This run uses the ASAP7 PDK with modified .lib files. The gates' delay, capacitance and power values were changed, so the results differ from those of the original ASAP7. The other PDK files (.lef, .gds, wire RC) are unchanged.

$ cat config.mk
export PLATFORM = asap7
export DESIGN_NAME = processor_boot_ctrl
export DESIGN_NICKNAME = d
export VERILOG_FILES = /design/src/rtl/processor_boot_ctrl.sv
export SDC_FILE = /design/constraint.sdc
export NUM_CORES = 1
export LEC_CHECK = 0
export BUFFER_PORTS_ARGS = -buffer_cell BUFx4_ASAP7_75t_R
export CAP_MARGIN = 20
export CELL_PAD_IN_SITES_DETAIL_PLACEMENT = 0
export CELL_PAD_IN_SITES_GLOBAL_PLACEMENT = 1
export CORE_UTILIZATION = 45
export CORNER = TC
export DETAILED_ROUTE_END_ITERATION = 6
export PLACE_DENSITY = 0.91
export SLEW_MARGIN = 10
export SYNTH_ARGS = -nofsm -noshare
export SYNTH_HDL_FRONTEND = slang
export SYNTH_SLANG_ARGS = --single-unit
export TC_NLDM_LIB_FILES = /design/modified/asap7sc7p5t_AO_RVT_TT_nldm_211120.lib /design/modified/asap7sc7p5t_INVBUF_RVT_TT_nldm_220122.lib /design/modified/asap7sc7p5t_OA_RVT_TT_nldm_211120.lib /design/modified/asap7sc7p5t_SIMPLE_RVT_TT_nldm_211120.lib /design/modified/asap7sc7p5t_SEQ_RVT_TT_nldm_220123.lib
$ cat constraint.sdc
# times in ps, capacitances in fF
create_clock -name CLK -period 590 [get_ports CLK]
set_input_delay 177 -clock CLK [delete_from_list [all_inputs] [get_ports CLK]]
set_output_delay 177 -clock CLK [all_outputs]
set_load 3 [all_outputs]
$ cat src/rtl/processor_boot_ctrl.sv
// processor_boot_ctrl: Moore sequencer that takes the processor through
// memory reset, image load, core reset, PC reset, a bounded or HALT-terminated
// run, and a final memory dump. All outputs are registered decodes of the
// state being entered, so every output matches the current state and is glitch-free.
module processor_boot_ctrl #(
  parameter int LOAD_CYCLES = 1,
  parameter int RUN_CYCLES  = 900,
  parameter int DUMP_CYCLES = 1
) (
  input  logic        CLK,
  input  logic        RESET_N,
  input  logic        START,
  input  logic        HALT,
  output logic        mem_RESET,
  output logic        load_file,
  output logic        core_RESET,
  output logic        pc_RESET,
  output logic        pipe_ENABLE,
  output logic        dump_file,
  output logic        BUSY,
  output logic        DONE,
  output logic [31:0] run_count
);

  typedef enum logic [2:0] {
    S_IDLE,
    S_MEM_RST,
    S_LOAD,
    S_CORE_RST,
    S_PC_RST,
    S_RUN,
    S_DUMP,
    S_DONE
  } state_t;

  localparam logic [31:0] LOAD_LAST   = 32'(LOAD_CYCLES - 1);
  localparam logic [31:0] DUMP_LAST   = 32'(DUMP_CYCLES - 1);
  localparam logic [31:0] RUN_LIMIT   = 32'(RUN_CYCLES);
  localparam logic        RUN_BOUNDED = (RUN_CYCLES != 0);

  state_t      r_state;
  state_t      w_next_state;
  logic [31:0] r_phase;
  logic [31:0] w_run_count_inc;
  logic        w_run_last;

  // Value run_count takes at the current RUN edge; reaching the limit ends the run.
  assign w_run_count_inc = run_count + 32'd1;
  assign w_run_last      = RUN_BOUNDED && (w_run_count_inc == RUN_LIMIT);

  // Next-state selection; HALT is only looked at in RUN, START only in IDLE/DONE.
  always_comb begin
    // NOTE: default assignment first, so no path through the case leaves w_next_state unassigned and a latch is never inferred.
    w_next_state = r_state;
    unique case (r_state)
      S_IDLE:     if (START) w_next_state = S_MEM_RST;
      S_MEM_RST:  w_next_state = S_LOAD;
      S_LOAD:     if (r_phase == LOAD_LAST) w_next_state = S_CORE_RST;
      S_CORE_RST: w_next_state = S_PC_RST;
      S_PC_RST:   w_next_state = S_RUN;
      S_RUN:      if (HALT || w_run_last) w_next_state = S_DUMP;
      S_DUMP:     if (r_phase == DUMP_LAST) w_next_state = S_DONE;
      S_DONE:     if (!START) w_next_state = S_IDLE;
      default:    w_next_state = S_IDLE;
    endcase
  end

  // State, phase timer, run counter and registered output decode of the next state.
  always_ff @(posedge CLK or negedge RESET_N) begin
    // NOTE: every control flop is on the asynchronous reset, so an abort drops pipe_ENABLE/dump_file without waiting for an edge.
    if (!RESET_N) begin
      r_state     <= S_IDLE;
      r_phase     <= '0;
      run_count   <= '0;
      mem_RESET   <= 1'b0;
      load_file   <= 1'b0;
      core_RESET  <= 1'b0;
      pc_RESET    <= 1'b0;
      pipe_ENABLE <= 1'b0;
      dump_file   <= 1'b0;
      BUSY        <= 1'b0;
      DONE        <= 1'b0;
    end else begin
      // NOTE: non-blocking assignments keep every flop sampling pre-edge values, regardless of statement order.
      r_state <= w_next_state;

      // The phase timer restarts on every state entry and only advances in LOAD and DUMP.
      if (w_next_state != r_state) begin
        r_phase <= '0;
      end else if (r_state == S_LOAD || r_state == S_DUMP) begin
        r_phase <= r_phase + 32'd1;
      end

      // Cleared on entry to PC_RST, counts every RUN edge, holds elsewhere (wraps when unbounded).
      if (w_next_state == S_PC_RST && r_state != S_PC_RST) begin
        run_count <= '0;
      end else if (r_state == S_RUN) begin
        run_count <= w_run_count_inc;
      end

      mem_RESET   <= (w_next_state == S_MEM_RST);
      load_file   <= (w_next_state == S_LOAD);
      core_RESET  <= (w_next_state == S_CORE_RST);
      pc_RESET    <= (w_next_state == S_PC_RST);
      pipe_ENABLE <= (w_next_state == S_RUN);
      dump_file   <= (w_next_state == S_DUMP);
      BUSY        <= (w_next_state != S_IDLE) && (w_next_state != S_DONE);
      DONE        <= (w_next_state == S_DONE);
    end
  end

endmodule

$ cat asap7_excerpts/config.mk
# From asap7/config.mk (excerpt)
# A value set with ?= is a default, which the design's own settings replace.
export DONT_USE_CELLS          = *x1p*_ASAP7* *xp*_ASAP7*
export DONT_USE_CELLS          += SDF* ICG*
export IO_PLACER_H             ?= M4
export IO_PLACER_V             ?= M5
export MIN_ROUTING_LAYER       ?= M2
export MIN_CLK_ROUTING_LAYER   ?= M4
export MAX_ROUTING_LAYER       ?= M7
$ cat asap7_excerpts/tech.lef
# From asap7/lef/asap7_tech_1x_201209.lef (excerpt)
LAYER M2
  TYPE ROUTING ;
  DIRECTION HORIZONTAL ;
  WIDTH 0.018 ;
  PITCH 0.045 0.036 ;
END M2
LAYER M3
  TYPE ROUTING ;
  DIRECTION VERTICAL ;
  PITCH 0.036 ;
  WIDTH 0.018 ;
END M3
LAYER M4
  TYPE ROUTING ;
  DIRECTION HORIZONTAL ;
  PITCH 0.048 ;
  WIDTH 0.024 ;
END M4
LAYER M5
  TYPE ROUTING ;
  DIRECTION VERTICAL ;
  PITCH 0.048 ;
  WIDTH 0.024 ;
END M5
LAYER M6
  TYPE ROUTING ;
  DIRECTION HORIZONTAL ;
  PITCH 0.064 ;
  WIDTH 0.032 ;
END M6
LAYER M7
  TYPE ROUTING ;
  DIRECTION VERTICAL ;
  PITCH 0.064 ;
  WIDTH 0.032 ;
  TYPE ROUTING ;
  DIRECTION VERTICAL ;
END M7
# From asap7/lef/asap7sc7p5t_28_R_1x_220121a.lef (excerpt)
SITE asap7sc7p5t
  CLASS CORE ;
  SIZE 0.054 BY 0.270 ;
END asap7sc7p5t
$ cat asap7_excerpts/setRC.tcl
# From asap7/setRC.tcl (excerpt)
# kohm/um and fF/um, for estimates until the routed wires are extracted.
set_layer_rc -layer M2 -resistance 4.62311E-02 -capacitance 1.84542E-01
set_layer_rc -layer M3 -resistance 3.63251E-02 -capacitance 1.53955E-01
set_layer_rc -layer M4 -resistance 2.03083E-02 -capacitance 1.89434E-01
set_layer_rc -layer M5 -resistance 1.93005E-02 -capacitance 1.71593E-01
set_layer_rc -layer M6 -resistance 1.18619E-02 -capacitance 1.76146E-01
set_layer_rc -layer M7 -resistance 1.25311E-02 -capacitance 1.47030E-01
set_wire_rc -signal -resistance 3.23151E-02 -capacitance 1.73323E-01
set_wire_rc -clock -resistance 5.13971E-02 -capacitance 1.44549E-01
$ cat asap7_excerpts/modified/cells.lib
/* modified .lib (not the original values) */
/* Excerpt of the modified library that the flow read. Cells: for some kinds of gate, the type with
   the most total area after synthesis (run 1). Some cells of the worst setup path after synthesis
   (run 1) are included. Delay tables are given for some arcs of that path, cut to the rows and
   columns near its slews and loads. Of an arc's conditions, only those that set its delay on the
   path are kept. The other tables are samples, cut to their first index points. Units and nominal
   conditions, the same in each file, are given once. Other cells, attributes and tables are
   omitted. */
/* /design/modified/asap7sc7p5t_AO_RVT_TT_nldm_211120.lib (modified) */
library (asap7sc7p5t_AO_RVT_TT_nldm_211120) {
  delay_model : table_lookup;
  capacitive_load_unit (1,ff);
  leakage_power_unit : "1pW";
  time_unit : "1ps";
  voltage_unit : "1V";
  nom_voltage : 0.7;
  lu_table_template (delay_template_7x7_x1) {
    variable_1 : input_net_transition;
    variable_2 : total_output_net_capacitance;
  }
  cell (AO21x1_ASAP7_75t_R) {
    area : 0.08748;
    leakage_power () {
      value : 55.8132;
    }
    pin (Y) {
      direction : output;
      function : "(A1 * A2) + (B)";
      max_capacitance : 46.08;
      timing () {
        related_pin : "A1";
        timing_sense : positive_unate;
        timing_type : combinational;
        cell_rise (delay_template_7x7_x1) {
          index_1 ("5, 10");
          index_2 ("0.72, 1.44");
          values ( \
            "18.5114, 22.1447", \
            "19.7414, 23.3729" \
          );
        }
      }
    }
    pin (A1) {
      direction : input;
      capacitance : 0.711712;
      rise_capacitance : 0.711712;
      fall_capacitance : 0.700773;
    }
    pin (A2) {
      direction : input;
      capacitance : 0.729626;
      rise_capacitance : 0.729626;
      fall_capacitance : 0.729101;
    }
    pin (B) {
      direction : input;
      capacitance : 0.730543;
      rise_capacitance : 0.722573;
      fall_capacitance : 0.730543;
    }
  }
}
/* /design/modified/asap7sc7p5t_INVBUF_RVT_TT_nldm_220122.lib (modified) */
library (asap7sc7p5t_INVBUF_RVT_TT_nldm_211120) {
  lu_table_template (delay_template_7x7_x1) {
    variable_1 : input_net_transition;
    variable_2 : total_output_net_capacitance;
  }
  cell (BUFx2_ASAP7_75t_R) {
    area : 0.0729;
    leakage_power () {
      value : 58.6632;
    }
    pin (Y) {
      direction : output;
      function : "A";
      max_capacitance : 92.16;
    }
    pin (A) {
      direction : input;
      capacitance : 0.812104;
      rise_capacitance : 0.812104;
      fall_capacitance : 0.81203;
    }
  }
  cell (BUFx6f_ASAP7_75t_R) {
    area : 0.1458;
    pin (Y) {
      direction : output;
      function : "A";
      max_capacitance : 184.32;
      timing () {
        related_pin : "A";
        timing_sense : positive_unate;
        timing_type : combinational;
        cell_fall (delay_template_7x7_x1) {
          index_1 ("20, 40, 80");
          index_2 ("2.88, 5.76, 11.52");
          values ( \
            "24.8747, 27.4703, 31.8786", \
            "31.9102, 34.6347, 39.1962", \
            "41.6268, 44.5926, 49.3444" \
          );
        }
      }
    }
    pin (A) {
      direction : input;
      capacitance : 1.82836;
      rise_capacitance : 1.82657;
      fall_capacitance : 1.82836;
    }
  }
  cell (INVx1_ASAP7_75t_R) {
    area : 0.04374;
    leakage_power () {
      value : 19.9519;
    }
    pin (Y) {
      direction : output;
      function : "!A";
      max_capacitance : 46.08;
      timing () {
        related_pin : "A";
        timing_sense : negative_unate;
        timing_type : combinational;
        cell_rise (delay_template_7x7_x1) {
          index_1 ("5, 10, 20");
          index_2 ("0.72, 1.44, 2.88");
          values ( \
            "12.1566, 17.3206, 27.4129", \
            "15.3109, 20.444, 30.4707", \
            "20.404, 26.8727, 37.2497" \
          );
        }
      }
    }
    pin (A) {
      direction : input;
      capacitance : 0.923693;
      rise_capacitance : 0.923693;
      fall_capacitance : 0.923274;
    }
  }
}
/* /design/modified/asap7sc7p5t_OA_RVT_TT_nldm_211120.lib (modified) */
library (asap7sc7p5t_OA_RVT_TT_nldm_211120) {
  lu_table_template (delay_template_7x7_x1) {
    variable_1 : input_net_transition;
    variable_2 : total_output_net_capacitance;
  }
  power_lut_template (power_template_7x7_x1) {
    variable_1 : input_transition_time;
    variable_2 : total_output_net_capacitance;
  }
  cell (OA211x2_ASAP7_75t_R) {
    area : 0.11664;
    pin (Y) {
      direction : output;
      function : "(A1 * B * C) + (A2 * B * C)";
      max_capacitance : 92.16;
      timing () {
        related_pin : "B";
        timing_sense : positive_unate;
        timing_type : combinational;
        when : "(A1 * !A2 * C)";
        cell_rise (delay_template_7x7_x1) {
          index_1 ("20, 40");
          index_2 ("1.44, 2.88");
          values ( \
            "36.9672, 41.9766", \
            "42.683, 47.6001" \
          );
        }
      }
    }
    pin (A1) {
      direction : input;
      capacitance : 0.483211;
      rise_capacitance : 0.478292;
      fall_capacitance : 0.483211;
    }
    pin (A2) {
      direction : input;
      capacitance : 0.511739;
      rise_capacitance : 0.511484;
      fall_capacitance : 0.511739;
    }
    pin (B) {
      direction : input;
      capacitance : 0.389874;
      rise_capacitance : 0.389874;
      fall_capacitance : 0.383674;
    }
    pin (C) {
      direction : input;
      capacitance : 0.400409;
      rise_capacitance : 0.400409;
      fall_capacitance : 0.391897;
    }
  }
  cell (OA21x2_ASAP7_75t_R) {
    area : 0.10206;
    leakage_power () {
      value : 92.4674;
    }
    pin (Y) {
      direction : output;
      function : "(A1 * B) + (A2 * B)";
      max_capacitance : 92.16;
      internal_power () {
        related_pin : "B";
        when : "(!A1 * A2)";
        rise_power (power_template_7x7_x1) {
          index_1 ("5, 10, 20");
          index_2 ("1.44, 2.88, 5.76");
          values ( \
            "0.176781, 0.185324, 0.193991", \
            "0.173012, 0.181298, 0.190186", \
            "0.168753, 0.172589, 0.182243" \
          );
        }
      }
    }
    pin (A1) {
      direction : input;
      capacitance : 0.549137;
      rise_capacitance : 0.541674;
      fall_capacitance : 0.549137;
    }
    pin (A2) {
      direction : input;
      capacitance : 0.579042;
      rise_capacitance : 0.578085;
      fall_capacitance : 0.579042;
    }
    pin (B) {
      direction : input;
      capacitance : 0.566927;
      rise_capacitance : 0.566927;
      fall_capacitance : 0.55946;
    }
  }
}
/* /design/modified/asap7sc7p5t_SIMPLE_RVT_TT_nldm_211120.lib (modified) */
library (asap7sc7p5t_SIMPLE_RVT_TT_nldm_211120) {
  lu_table_template (delay_template_7x7_x1) {
    variable_1 : input_net_transition;
    variable_2 : total_output_net_capacitance;
  }
  power_lut_template (power_template_7x7_x1) {
    variable_1 : input_transition_time;
    variable_2 : total_output_net_capacitance;
  }
  cell (AND4x1_ASAP7_75t_R) {
    area : 0.10206;
    leakage_power () {
      value : 37.7724;
    }
    pin (Y) {
      direction : output;
      function : "(A * B * C * D)";
      max_capacitance : 46.08;
    }
    pin (A) {
      direction : input;
      capacitance : 0.909769;
      rise_capacitance : 0.907998;
      fall_capacitance : 0.909769;
    }
    pin (B) {
      direction : input;
      capacitance : 0.845357;
      rise_capacitance : 0.845357;
      fall_capacitance : 0.827989;
    }
    pin (C) {
      direction : input;
      capacitance : 0.840435;
      rise_capacitance : 0.840435;
      fall_capacitance : 0.820218;
    }
    pin (D) {
      direction : input;
      capacitance : 0.868702;
      rise_capacitance : 0.868702;
      fall_capacitance : 0.848847;
    }
  }
  cell (AND5x1_ASAP7_75t_R) {
    area : 0.11664;
    pin (Y) {
      direction : output;
      function : "(A * B * C * D * E)";
      max_capacitance : 368.64;
      timing () {
        related_pin : "A";
        timing_sense : positive_unate;
        timing_type : combinational;
        cell_rise (delay_template_7x7_x1) {
          index_1 ("5, 10, 20");
          index_2 ("5.76, 11.52");
          values ( \
            "69.9313, 99.8172", \
            "71.3409, 101.209", \
            "74.2716, 104.182" \
          );
        }
      }
    }
    pin (A) {
      direction : input;
      capacitance : 0.788645;
      rise_capacitance : 0.785721;
      fall_capacitance : 0.788645;
    }
    pin (B) {
      direction : input;
      capacitance : 0.715523;
      rise_capacitance : 0.715523;
      fall_capacitance : 0.699179;
    }
    pin (C) {
      direction : input;
      capacitance : 0.714103;
      rise_capacitance : 0.714103;
      fall_capacitance : 0.695976;
    }
    pin (D) {
      direction : input;
      capacitance : 0.716305;
      rise_capacitance : 0.716305;
      fall_capacitance : 0.696559;
    }
    pin (E) {
      direction : input;
      capacitance : 0.772687;
      rise_capacitance : 0.772687;
      fall_capacitance : 0.751406;
    }
  }
  cell (NAND2x1_ASAP7_75t_R) {
    area : 0.08748;
    leakage_power () {
      value : 39.2313;
    }
    pin (Y) {
      direction : output;
      function : "(!A) + (!B)";
      max_capacitance : 46.08;
      timing () {
        related_pin : "A";
        timing_sense : negative_unate;
        timing_type : combinational;
        cell_rise (delay_template_7x7_x1) {
          index_1 ("5, 10, 20");
          index_2 ("0.72, 1.44, 2.88");
          values ( \
            "14.6317, 18.8112, 26.9631", \
            "17.0504, 21.3671, 29.4918", \
            "22.2085, 26.4438, 34.6692" \
          );
        }
      }
    }
    pin (A) {
      direction : input;
      capacitance : 1.20802;
      rise_capacitance : 1.20802;
      fall_capacitance : 1.16384;
    }
    pin (B) {
      direction : input;
      capacitance : 1.2082;
      rise_capacitance : 1.20639;
      fall_capacitance : 1.2082;
    }
  }
  cell (NOR3x1_ASAP7_75t_R) {
    area : 0.16038;
    leakage_power () {
      value : 60.8959;
    }
    pin (Y) {
      direction : output;
      function : "(!A * !B * !C)";
      max_capacitance : 46.08;
      timing () {
        related_pin : "A";
        timing_sense : negative_unate;
        timing_type : combinational;
        cell_rise (delay_template_7x7_x1) {
          index_1 ("5, 10, 20");
          index_2 ("0.72, 1.44");
          values ( \
            "8.52192, 11.3005", \
            "9.77439, 12.6301", \
            "12.0034, 15.2874" \
          );
        }
      }
    }
    pin (A) {
      direction : input;
      capacitance : 1.6448;
      rise_capacitance : 1.6448;
      fall_capacitance : 1.64095;
    }
    pin (B) {
      direction : input;
      capacitance : 1.59776;
      rise_capacitance : 1.53371;
      fall_capacitance : 1.59776;
    }
    pin (C) {
      direction : input;
      capacitance : 1.544;
      rise_capacitance : 1.47319;
      fall_capacitance : 1.544;
    }
  }
  cell (OR3x1_ASAP7_75t_R) {
    area : 0.08748;
    leakage_power () {
      value : 63.2234;
    }
    pin (Y) {
      direction : output;
      function : "(A) + (B) + (C)";
      max_capacitance : 46.08;
      timing () {
        related_pin : "A";
        timing_sense : positive_unate;
        timing_type : combinational;
        cell_fall (delay_template_7x7_x1) {
          index_1 ("40, 80");
          index_2 ("0.72, 1.44, 2.88");
          values ( \
            "36.1819, 39.9601, 46.1171", \
            "44.5952, 48.4631, 54.7942" \
          );
        }
      }
      internal_power () {
        related_pin : "C";
        rise_power (power_template_7x7_x1) {
          index_1 ("5, 10, 20");
          index_2 ("0.72, 1.44");
          values ( \
            "0.175809, 0.183165", \
            "0.169327, 0.176546", \
            "0.16258, 0.168225" \
          );
        }
      }
    }
    pin (A) {
      direction : input;
      capacitance : 0.68615;
      rise_capacitance : 0.68615;
      fall_capacitance : 0.683718;
    }
    pin (B) {
      direction : input;
      capacitance : 0.641552;
      rise_capacitance : 0.628422;
      fall_capacitance : 0.641552;
    }
    pin (C) {
      direction : input;
      capacitance : 0.641884;
      rise_capacitance : 0.627529;
      fall_capacitance : 0.641884;
    }
  }
  cell (TIEHIx1_ASAP7_75t_R) {
    area : 0.04374;
    leakage_power () {
      value : 0.447185;
    }
    pin (H) {
      direction : output;
      function : "1";
    }
  }
  cell (XNOR2x2_ASAP7_75t_R) {
    area : 0.16038;
    pin (Y) {
      direction : output;
      function : "(A * B) + (!A * !B)";
      max_capacitance : 92.16;
      timing () {
        related_pin : "B";
        timing_sense : negative_unate;
        timing_type : combinational;
        when : "!A";
        cell_rise (delay_template_7x7_x1) {
          index_1 ("20, 40");
          index_2 ("1.44, 2.88");
          values ( \
            "51.3739, 56.563", \
            "59.1403, 64.3248" \
          );
        }
      }
    }
    pin (A) {
      direction : input;
      capacitance : 0.972655;
      rise_capacitance : 0.968393;
      fall_capacitance : 0.972655;
    }
    pin (B) {
      direction : input;
      capacitance : 0.940348;
      rise_capacitance : 0.940348;
      fall_capacitance : 0.83577;
    }
  }
  cell (XOR2x2_ASAP7_75t_R) {
    area : 0.16038;
    leakage_power () {
      value : 129.219;
    }
    pin (Y) {
      direction : output;
      function : "(A * !B) + (!A * B)";
      max_capacitance : 92.16;
    }
    pin (A) {
      direction : input;
      capacitance : 0.920837;
      rise_capacitance : 0.839147;
      fall_capacitance : 0.920837;
    }
    pin (B) {
      direction : input;
      capacitance : 0.972031;
      rise_capacitance : 0.972031;
      fall_capacitance : 0.964337;
    }
  }
}
/* /design/modified/asap7sc7p5t_SEQ_RVT_TT_nldm_220123.lib (modified) */
library (asap7sc7p5t_SEQ_RVT_TT_nldm_220123) {
  lu_table_template (delay_template_7x7) {
    variable_1 : input_net_transition;
    variable_2 : total_output_net_capacitance;
  }
  power_lut_template (passive_power_template_7x1) {
    variable_1 : input_transition_time;
  }
  cell (DFFASRHQNx1_ASAP7_75t_R) {
    area : 0.37908;
    leakage_power () {
      value : 135.621;
    }
    pin (QN) {
      direction : output;
      function : "IQN";
      max_capacitance : 46.08;
      timing () {
        related_pin : "CLK";
        timing_sense : non_unate;
        timing_type : rising_edge;
        cell_fall (delay_template_7x7) {
          index_1 ("5, 10");
          index_2 ("5.76, 11.52");
          values ( \
            "91.1292, 115.554", \
            "93.0832, 117.513" \
          );
        }
      }
    }
    pin (CLK) {
      direction : input;
      capacitance : 0.546221;
      rise_capacitance : 0.546221;
      fall_capacitance : 0.544093;
      internal_power () {
        when : "(!D * !RESETN * !SETN * !QN)";
        rise_power (passive_power_template_7x1) {
          index_1 ("5, 10");
          values ( \
            "0.496646, 0.491241" \
          );
        }
      }
    }
    pin (D) {
      direction : input;
      capacitance : 0.662781;
      rise_capacitance : 0.662781;
      fall_capacitance : 0.659331;
    }
    pin (RESETN) {
      direction : input;
      capacitance : 0.872952;
      rise_capacitance : 0.872952;
      fall_capacitance : 0.870042;
    }
    pin (SETN) {
      direction : input;
      capacitance : 1.27375;
      rise_capacitance : 1.27114;
      fall_capacitance : 1.27375;
    }
    ff (IQN,IQNN) {
      clear : "!SETN";
      clocked_on : "CLK";
      next_state : "!D";
      preset : "!RESETN";
    }
  }
}
(results with the modified .lib)
### The excerpt's cells in the synthesized netlist (run 1)

Instances and area:

| library cell | count | area (µm²) |
|---|---|---|
| DFFASRHQNx1 | 75 | 28.431 |
| OR3x1 | 35 | 3.062 |
| OA21x2 | 29 | 2.960 |
| XOR2x2 | 15 | 2.406 |
| AO21x1 | 27 | 2.362 |
| OA211x2 | 20 | 2.333 |
| INVx1 | 51 | 2.231 |
| XNOR2x2 | 13 | 2.085 |
| NAND2x1 | 16 | 1.400 |
| NOR3x1 | 8 | 1.283 |
| BUFx2 | 16 | 1.166 |
| AND4x1 | 10 | 1.021 |
| AND5x1 | 7 | 0.816 |
| BUFx6f | 4 | 0.583 |
| TIEHIx1 | 1 | 0.044 |
| types not in the excerpt (21) | 138 | 15.921 |
| all cells | 465 | 68.103 |

### Slew, load and delay along the worst setup path after synthesis (run 1)

Ideal clock, no wire load.

| launch | value |
|---|---|
| kind | reg2reg |
| launch clock arrival | 0.0 ps |

Arc by arc:

| library cell | arc | transitions | input slew (ps) | load (fF) | cell delay (ps) | arrival at the output (ps) |
|---|---|---|---|---|---|---|
| DFFASRHQNx1 | CLK -> QN | rise -> fall | 0.0 | 6.85 | 93.8 | 93.8 |
| OR3x1 | A -> Y | fall -> fall | 71.4 | 0.96 | 44.1 | 137.9 |
| BUFx3 | A -> Y | fall -> fall | 15.6 | 7.97 | 33.8 | 171.7 |
| OR4x1 | D -> Y | fall -> fall | 26.1 | 3.10 | 53.7 | 225.3 |
| BUFx6f | A -> Y | fall -> fall | 31.7 | 10.05 | 35.0 | 260.3 |
| OR3x2 | B -> Y | fall -> fall | 19.5 | 3.87 | 45.4 | 305.8 |
| XNOR2x2 | B -> Y | fall -> rise | 23.7 | 0.79 | 50.4 | 356.2 |
| AND5x1 | A -> Y | rise -> rise | 17.4 | 1.45 | 51.1 | 407.3 |
| AND5x2 | B -> Y | rise -> rise | 29.1 | 4.87 | 61.6 | 469.0 |
| OA21x2 | A1 -> Y | rise -> rise | 40.1 | 3.40 | 43.9 | 512.9 |
| OA211x2 | B -> Y | rise -> rise | 25.4 | 0.66 | 35.8 | 548.7 |

| end of the path | value |
|---|---|
| data arrival time | 548.7 ps |
| data required time | 564.3 ps |
| path slack | 15.6 ps |

(results with the modified .lib)
==> impl_results.md, run 1 <==
- Status: complete, no violations
- Worst slew margin: 24.5%
- CTS tree: built
- Worst-Margin Slew: approximately 240 ps
- CTS sink count: 75
- # port buffers: between 40 and 50
- Vias: around 5,000
- Chip Height: between 10 and 15 um
- CTS Root Cell: BUFx4
- Synth cell count leaders: 75 x DFFASRHQNx1, 51 x INVx1, 35 x OR3x1, 29 x OA21x2, 27 x AO21x1
- Pleak: between 30 and 40 nW
- Slew Viols, Final: 0
- Final ANT Viol Nets: 0
- Setup_tns: 0 ps
- Primary FF master, synth: DFFASRHQNx1
- RD Place Congestion: around 0.55
- Initial core utilization: 45.7%
- #FFs+latches synth: between 70 and 80
- Synth cell types: 36
- Horiz. Die Dim: about 14 um
- Sequential element share of the synthesized area: between 40% and 50%
- Main combinational cell family by area after synthesis: simple AND/OR/NAND/NOR gates
- Antenna fix cells: 0
- Req. time, crit path: roughly 670 ps
- Cell area after layout: between 80 and 90 um^2
- H-tree depth: 3
- Dpl cell area: 78.8 um^2
- Post_cts resized: 0
- Hold Path Class: reg -> reg
- Highest Clock Rate: 1730 MHz
- RSZ-0062 raised after global routing: no
- # rows: 45
- Synthesized area: 68.1 um^2
- Syn. warnings: 1
- Power per cell area: between 7000 and 8000 mW/mm^2
- Number of remaining DRC errors: 0
- CTS clk-pin slew, worst paths: between 30 and 40 ps
- Final min period: 578 ps
- Critical Path End Type: register
- Worst Path Max Fanout: 30
- Worst-skew pair later-pin latency: roughly 85 ps
- Die ar.: 205 um^2
- Vias in the first global route: about 4,600
- Vias/cell: ~7.2
- Placed wire-length estimate: slightly below 1000 um
- Compound-Gate Fraction of Synth Area: a little over a fifth
- 1st-iter DRT viols: 93
- Simple-gate area share of the yosys netlist: 23.1%
- Final hold vios: 0
- First-pass GRT wire length: roughly 2200 um
- Drt total wl: approximately 1400 um
- XOR/XNOR Fraction of Synth Area: 6.85%
- Num ports: 44
- GRT Overall Usage: between 8 and 9%
- Crit start category: register
- WL/cell: 1.96 um
- Share of cells above drive strength 1: between 30% and 40%
- Top cell type by total area after synthesis: DFFASRHQNx1
- Hold buffers post-CTS: 0
- Post-Synthesis Cells: between 400 and 500
- Layout area overhead: 18.4%
- Count leader, synth: DFFASRHQNx1
- Synth top area share: around two fifths
- Total core area: between 100 and 150 um^2
- Post-synthesis adder-cell area fraction: 0%
- Max Cap Viol: 0
- Crit path DAT: roughly 650 ps
- Final nets: between 600 and 700
- Postcts setup bufs: 0
- Total grt overflow: 0
- Clk buf depth: 2
- Largest net degree at the start of global routing: 76
- Setup Skew: 6.88 ps
- Clock buffer count from CTS: 9
- Async SR Flop Fraction: 100%
- TritonRoute pass-1 iters: 4
- Main area contributors after synthesis: DFFASRHQNx1 42%, OR3x1 4.5%, OA21x2 4.3%
- Max VDD drop: roughly 0.0033 V
- Final Cycle Share: a little over nine tenths
- WS Path Type: reg -> reg
- Avg Cell Area, Syn: around 0.15 um^2
- Worst R2R Setup Slack: roughly 12 ps
- Setup violators final: 0
where the power goes:
| group | total, W | internal (W) | leakage, nW | switching (W) |
|---|---|---|---|---|
| clock network | 0.000137 | 0.0000757 | 0.939 | 0.0000617 |
| logic | 0.000255 | 0.000105 | 26.7 | 0.000150 |
| registers | 0.000214 | 0.000203 | 5.09 | 0.0000111 |
| total | 0.000606 | 0.000383 | 32.8 | 0.000223 |
sequential cells by signal, summed over array words and instances, names as in the netlist:
name and flops:
core_RESET 1, load_file 1, pipe_ENABLE 1, r_state 3, BUSY 1, run_count 32
DONE 1, pc_RESET 1, r_phase 32, dump_file 1, mem_RESET 1
cells in the final DEF (no fill, tap or decap), drive strengths merged, types with 10 or more instances in the layout:
master      n
NOR2       10
DFFASRHQN  75
NAND2      16
OR4        22
INV        52
OA211      20
OA21       29
AND4       10
OR5        10
BUF        85
TIEHI      75
OR3        37
OR2        17
OAI21      23
AO21       27
XNOR2      14
XOR2       15
final cells by class:
cell class	instances	area [um^2]
Inverter	51	2.23
Clock inverter	1	0.0729
Timing Repair Buffer	71	6.95
Multi-Input combinational cell	315	35.4
Sequential cell	75	28.4
Tie cell	75	3.28
Clock buffer	14	1.68
Tap cell	90	2.62
Fill cell	755	68.3
cells by family after synthesis:
kind of cell	Yosys count
other	1
and+or+nand+nor	156
DFF	75
xor gates and xnor gates	29
AOI/OAI and AO/OA	130
buffers and inverters	74
critical path, stage by stage, from the launching register on:
cell and delay, ps:
DFFASRHQNx1 77, OR5x1 65, OR4x1 74, OR4x1 62
XNOR2x2 61, AND5x2 49, AND5x2 65, NOR2x2 45
OA211x2 57
path summary, 6_finish.rpt:
| path | from | endpoint | cells after the start |
|---|---|---|---|
| setup / recovery | run_count[3] | r_phase[11] | 8 |
| hold / removal | run_count[31] | run_count[31] | 1 |
| setup reg to reg | run_count[3] | r_phase[11] | 8 |
| hold reg to reg | run_count[31] | run_count[31] | 1 |
| max in group asynchronous | RESET_N | r_phase[25] | 1 |
| min in group asynchronous | RESET_N | run_count[6] | 1 |
layer usage:
layer | GRT usage, % | wire, um
M5 | 2.63 | 30
M2 | 20.0 | 558
M4 | 2.37 | 116
M3 | 15.5 | 652
M7 | 0 | 0
M6 | 0 | 0
stage by stage:
stage	hold WS (ps)	util (%)	power (W)	instances	setup WS (ps)
after global routing	71.1	54.2	0.000623	692	0.658
after floorplan	67.1	-	0.000436	539	15.6
after detailed placement	69.3	52.9	0.000474	677	19.2
final	68.2	54.2	0.000606	692	12.2
after CTS	68.1	54.1	0.000606	692	8.40
after global placement	68.9	52.9	0.000473	677	24.9
Power figures use the tool's default switching activity.
==> inputs of run 2 (changes only) <==
--- a/config.mk
+++ b/config.mk
@@ -13,6 +13,7 @@
 export CORNER = TC
 export DETAILED_ROUTE_END_ITERATION = 6
 export PLACE_DENSITY = 0.91
+export RECOVER_POWER = 25
 export SLEW_MARGIN = 10
 export SYNTH_ARGS = -nofsm -noshare
 export SYNTH_HDL_FRONTEND = slang
(results with the modified .lib)
==> run 2 against run 1 <==
The flow now finishes with violations (slew limit). First-iteration DRC count is the same. Power is essentially flat. Flip-flop and latch count is the same. Sequential share of layout area is essentially flat. Utilization is essentially flat. Critical path depth is the same. Count of clock-buffer cells in the layout is the same. Non-clock buffer count is the same. Combinational power is essentially flat. Final area is essentially flat. Clock power is essentially flat. Sequential power is essentially flat. Critical path type unchanged. Highest routed layer unchanged.
==> impl_results.md, run 2 (synthesized netlist as in run 1, its figures left out) <==
- RD Place Congestion: around 0.55
- Die ar.: just over 200 um^2
- Crit path DAT: around 650 ps
- Largest net degree at the start of global routing: 76
- Crit start category: register
- FF-to-FF path depth: 8
- Post_cts resized: 0
- Final nets: ~600
- CTS tree: built
- Chip Height: 14.3 um
- Max VDD drop: 0.00327 V
- Number of remaining DRC errors: 0
- Routed wl M3: 652 um
- CP bufs+invs: 0
- Critical Path End Type: register
- Horiz. Die Dim: between 10 and 15 um
- Placed wire-length estimate: approximately 980 um
- Final Cycle Share: 97.9%
- Worst slew margin: -37.3%
- CP max stage cell: DFFASRHQNx1
- Vias: 5,000
- Status: complete, but fails checks
- Pleak: between 30 and 40 nW
- # port buffers: 43
- WS Path Type: reg -> reg
- R2R Path Start: run_count[3]
- Req. time, crit path: 665 ps
- Worst-skew pair later-pin latency: about 85 ps
- Antenna fix cells: 0
- Number of fill cells in the layout: ~760
- Final ANT Viol Nets: 0
- Worst Path Max Fanout: 30
- Postcts setup bufs: 0
- Sequential Power Share: 35.3%
- Sw frac: between 30% and 40%
- Total grt overflow: 0
- Highest Clock Rate: 1730 MHz
- Part of the power in combinational logic: roughly two fifths
- Max stage delay on crit path: 77 ps
- GRT Overall Usage: slightly above 8%
- M4 WL: approximately 120 um
- Internal power: roughly 0.00038 W
- Violations in the final reports: slew limit
- Cell area after layout: approximately 81 um^2
- Crit path max-delay family: simple AND/OR/NAND/NOR gates
- Hold_sp: run_count[31]
- WL M2: about 560 um
- Clock share of power: about 23%
- First-pass GRT wire length: between 2000 and 2500 um
- H-tree depth: 3
- Hold path cells: 1
- Hold buffers post-CTS: 0
- CTS Root Cell: BUFx4
- Worst r2r dst: r_phase[11]
- NetSw: between 0.0002 and 0.00025 W
- WL/cell: 1.96 um
- Hold Path Class: reg -> reg
- Worst R2R Setup Slack: about 12 ps
- WHS Endpoint: run_count[31]
- TritonRoute pass-1 iters: 4
- Vias/cell: between 7 and 8
- Slew Viols, Final: 76
- Final min period: approximately 580 ps
- Worst-Margin Slew: about 440 ps
- Power per cell area: roughly 7500 mW/mm^2
- Setup violators final: 0
- Total core area: ~150 um^2
- Crit path cell chain: OR5x1, OR4x1, OR4x1, XNOR2x2, AND5x2, AND5x2, NOR2x2, OA211x2
- Setup Skew: 6.88 ps
- Max Cap Viol: 0
- Drt total wl: 1360 um
- Top Registers: r_phase (32), run_count (32), r_state (3)
- Num ports: 44
- # rows: between 40 and 50
- RSZ-0062 raised after global routing: no
- 1st-iter DRT viols: 93
- Initial core utilization: 45.7%
- CTS sink count: between 70 and 80
- Vias in the first global route: around 4,600
- Clk buf depth: 2
- Share of cells above drive strength 1: 33.6%
- Final hold vios: 0
- Setup_tns: 0 ps
- Layout area overhead: 18.4%
- Dpl cell area: ~80 um^2
- Clock buffer count from CTS: 9
- Most frequent cells in the layout: 75 x DFFASRHQNx1, 75 x TIEHIx1, 51 x INVx1, 51 x BUFx4, 35 x OR3x1
- CTS clk-pin slew, worst paths: ~31 ps
run 2: cell count changes in the layout (fill, tap and decap cells not counted):
cell   delta
BUFx4     -1
BUFx2     +1
run 2: power groups by stage:
stage,logic [W],registers (W),clock network [W]
6_report,0.000254,0.000214,0.000137
5_1_grt,0.000265,0.000215,0.000143
4_1_cts,0.000255,0.000214,0.000138
3_5_place_dp,0.000254,0.000220,0
3_3_place_gp,0.000253,0.000220,0
2_1_floorplan,0.000214,0.000222,0
run 2: stage by stage:
step	setup slack (ps)	util (%)	std cells	hold slack, ps	power, W
final	12.2	54.1	692	68.2	0.000606
after global routing	0.658	54.1	692	71.1	0.000623
after CTS	8.40	54.1	692	68.1	0.000606
after detailed placement	19.2	52.9	677	69.3	0.000474
after global placement	24.9	52.9	677	68.9	0.000473
after floorplan	15.6	-	539	67.1	0.000436
run 2: worst max path at each step:
stage | to | startpoint | slack [ps] | depth (start not counted)
after floorplan | dump_file | run_count[5] | 16 | 10
after global placement | r_phase[7] | run_count[3] | 25 | 9
after detailed placement | r_phase[26] | run_count[3] | 19 | 9
after CTS | r_phase[24] | run_count[3] | 8 | 9
after global routing | r_phase[11] | run_count[2] | 0.7 | 9
final | r_phase[11] | run_count[3] | 12 | 8
run 2: area by class of cell:
| cell class | instances | area (um^2) | share of cell area [%] |
|---|---|---|---|
| clock inverters | 1 | 0.0729 | 0.0904 |
| multi-input cells | 315 | 35.4 | 43.9 |
| flip-flops and latches | 75 | 28.4 | 35.3 |
| well taps | 90 | 2.62 | 3.25 |
| clock buffers | 14 | 1.68 | 2.08 |
| repair buffers | 71 | 6.93 | 8.59 |
| tie cells | 75 | 3.28 | 4.07 |
| inverters | 51 | 2.23 | 2.77 |
run 2: layer usage:
layer | track usage, % | vias to the layer above | share of wire [%]
M1 | - | 1868 | -
M6 | 0 | 0 | 0
M2 | 20.0 | 2810 | 41
M4 | 2.37 | 39 | 8.5
M5 | 2.63 | 0 | 2.2
M7 | 0 | - | 0
M3 | 15.5 | 283 | 48
==> inputs of run 3 (changes only) <==
==> constraint.sdc (replaced) <==
# times in ps, capacitances in fF
create_clock -name CLK -period 590 [get_ports CLK]
set_input_delay 29.5 -clock CLK [delete_from_list [all_inputs] [get_ports CLK]]
set_output_delay 29.5 -clock CLK [all_outputs]
set_load 3 [all_outputs]
(results with the modified .lib)
==> run 3 against run 2 <==
The run still ends with slew limit unresolved. Sequential power about the same. Clock power about the same. Wire length unchanged. First-iteration DRC count increased by 2.2%. Utilization up 0.15 points. Final area is 0.27% higher. Worst hold slack got worse by 63 ps. Via count up 0.96%. Flip-flop and latch count unchanged. Clock skew about the same. Largest power group unchanged. Highest routed layer unchanged.
==> impl_results.md, run 3 (synthesized netlist as in run 1, its figures left out) <==
- Worst Setup EP: r_phase[11]
- Worst Path Max Fanout: 30
- Slew Viols, Final: 76
- RD Place Congestion: between 0.5 and 0.6
- R2R Path Start: run_count[3]
- CTS clk-pin slew, worst paths: 30 ps
- Worst slew margin: -38.6%
- Final ANT Viol Nets: 0
- Violations in the final reports: slew limit
- WL/cell: slightly below 2 um
- Total grt overflow: 0
- CP bufs+invs: 0
- Setup violators final: 0
- M4 WL: approximately 120 um
- Num ports: 44
- Crit path DAT: 653 ps
- Part of the power in combinational logic: 42.1%
- Pwr Total: about 0.00061 W
- Clock share of power: between 20% and 30%
- NetSw: ~0.00022 W
- GRT Overall Usage: about 8.3%
- CP max stage cell: DFFASRHQNx1
- Horiz. Die Dim: around 14 um
- Drt total wl: ~1400 um
- Die ar.: 205 um^2
- Power per cell area: 7500 mW/mm^2
- Layout area overhead: 18.7%
- Vias/cell: between 7 and 8
- Worst setup startpoint: run_count[3]
- Largest net degree at the start of global routing: 76
- # port buffers: 43
- 1st-iter DRT viols: 95
- Share of cells above drive strength 1: between 30% and 40%
- First-pass GRT wire length: around 2200 um
- Crit path cell chain: OR5x1, OR4x1, OR4x1, XNOR2x2, AND5x2, AND5x2, NOR2x2, OA211x2
- Final Cycle Share: ~100%
- Final min period: between 500 and 600 ps
- Chip Height: 14.3 um
- Worst-Margin Slew: ~440 ps
- Hold Path Class: in -> reg
- Final worst setup slack: 12.6 ps
- Most frequent cells in the layout: 75 x DFFASRHQNx1, 75 x TIEHIx1, 51 x INVx1, 51 x BUFx4, 35 x OR3x1
- Hold_sp: START
- Final hold vios: 0
- Initial core utilization: between 40% and 50%
- Worst r2r dst: r_phase[11]
- Max Cap Viol: 0
- Req. time, crit path: 666 ps
- Clk buf depth: 2
- Status: complete, but fails checks
- Number of fill cells in the layout: between 700 and 800
- Antenna fix cells: 0
- Placed wire-length estimate: 982 um
- Critical Path End Type: register
- Top Metal Used: M5
- Worst R2R Setup Slack: roughly 13 ps
- WS Path Type: reg -> reg
- CTS tree: built
- Final nets: 605
- Crit start category: register
- Crit path max-delay family: simple AND/OR/NAND/NOR gates
- Top Registers: r_phase (32), run_count (32), r_state (3)
- Total core area: between 100 and 150 um^2
- Sw frac: between 30% and 40%
- Number of remaining DRC errors: 0
- H-tree depth: 3
- Max VDD drop: between 0.003 and 0.004 V
- Internal power: approximately 0.00038 W
- TritonRoute pass-1 iters: 4
- Setup Skew: between 6 and 7 ps
- # rows: 45
- CTS sink count: 75
- Postcts setup bufs: 0
- RSZ-0062 raised after global routing: no
- Pleak: 32.8 nW
- Highest Clock Rate: between 1500 and 2000 MHz
- CTS Root Cell: BUFx4
- Dpl ws: 19.2 ps
- Worst-skew pair later-pin latency: ~85 ps
- Sequential Power Share: between 30% and 40%
- FF-to-FF path depth: 8
- Max stage delay on crit path: approximately 77 ps
- Stages on the worst setup path: 8
- Routed wl M3: ~650 um
- Clock buffer count from CTS: 9
- Vias in the first global route: between 4,000 and 5,000
- WL M2: ~560 um
- Setup_tns: 0 ps
- Vias: ~5,000
## run 3: changes by cell type in the layout (fill, tap and decap cells not counted), sizes merged
cell,before,now
BUF,85,88
## run 3: cell type report
type | count | area [um^2] | share of cell area, %
multi-input cells | 315 | 35.4 | 43.8
flip-flops and latches | 75 | 28.4 | 35.2
repair buffers | 74 | 7.14 | 8.84
tie cells | 75 | 3.28 | 4.06
well taps | 90 | 2.62 | 3.25
inverters | 51 | 2.23 | 2.76
clock buffers | 14 | 1.68 | 2.07
clock inverters | 1 | 0.0729 | 0.0902
## run 3: power groups by stage
stage / clock network [W] / registers (W) / logic (W)
after detailed placement: 0 / 0.000220 / 0.000254
after floorplan: 0 / 0.000222 / 0.000214
after global placement: 0 / 0.000220 / 0.000253
after global routing: 0.000143 / 0.000215 / 0.000265
after CTS: 0.000138 / 0.000214 / 0.000255
final: 0.000137 / 0.000214 / 0.000255
## run 3: per-stage QoR
stage                     instances  cell area, um^2  utilization, %  hold slack (ps)
after floorplan                 539             71.3               -             5.59
after global placement          677             78.8            52.9             68.9
after detailed placement        677             78.8            52.9             69.3
after CTS                       695             80.8            54.3             1.84
after global routing            695             80.8            54.3            0.489
final                           695             80.8            54.3             5.53
## run 3: how the worst min path moves through the flow
stage	to	slack [ps]	depth (start not counted)
global placement	run_count[31]	69	1
finish	mem_RESET	6	3
floorplan	BUSY	6	0
global route	mem_RESET	0.5	3
CTS	mem_RESET	2	3
detailed placement	run_count[31]	69	1
## run 3: layer usage
layer  track usage [%]  up-vias
M7                   0        -
M6                   0        0
M5                2.63        0
M4                2.35       39
M3                15.5      298
M2                20.1     2837
M1                   -     1874
## run 3: what timing repair did
action                                  in CTS  in global routing
hold buffers                                 3                  0
hold endpoints to repair                    61                  0
gates resized for setup                      0                  2
endpoints found under the setup margin       0                 13
## run 3: worst register-to-register path, stage by stage (launching register included)
cell and delay [ps]:
DFFASRHQNx1 77, OR5x1 65, OR4x1 75, OR4x1 65, XNOR2x2 62, AND5x2 49
AND5x2 65, NOR2x2 44, OA211x2 67
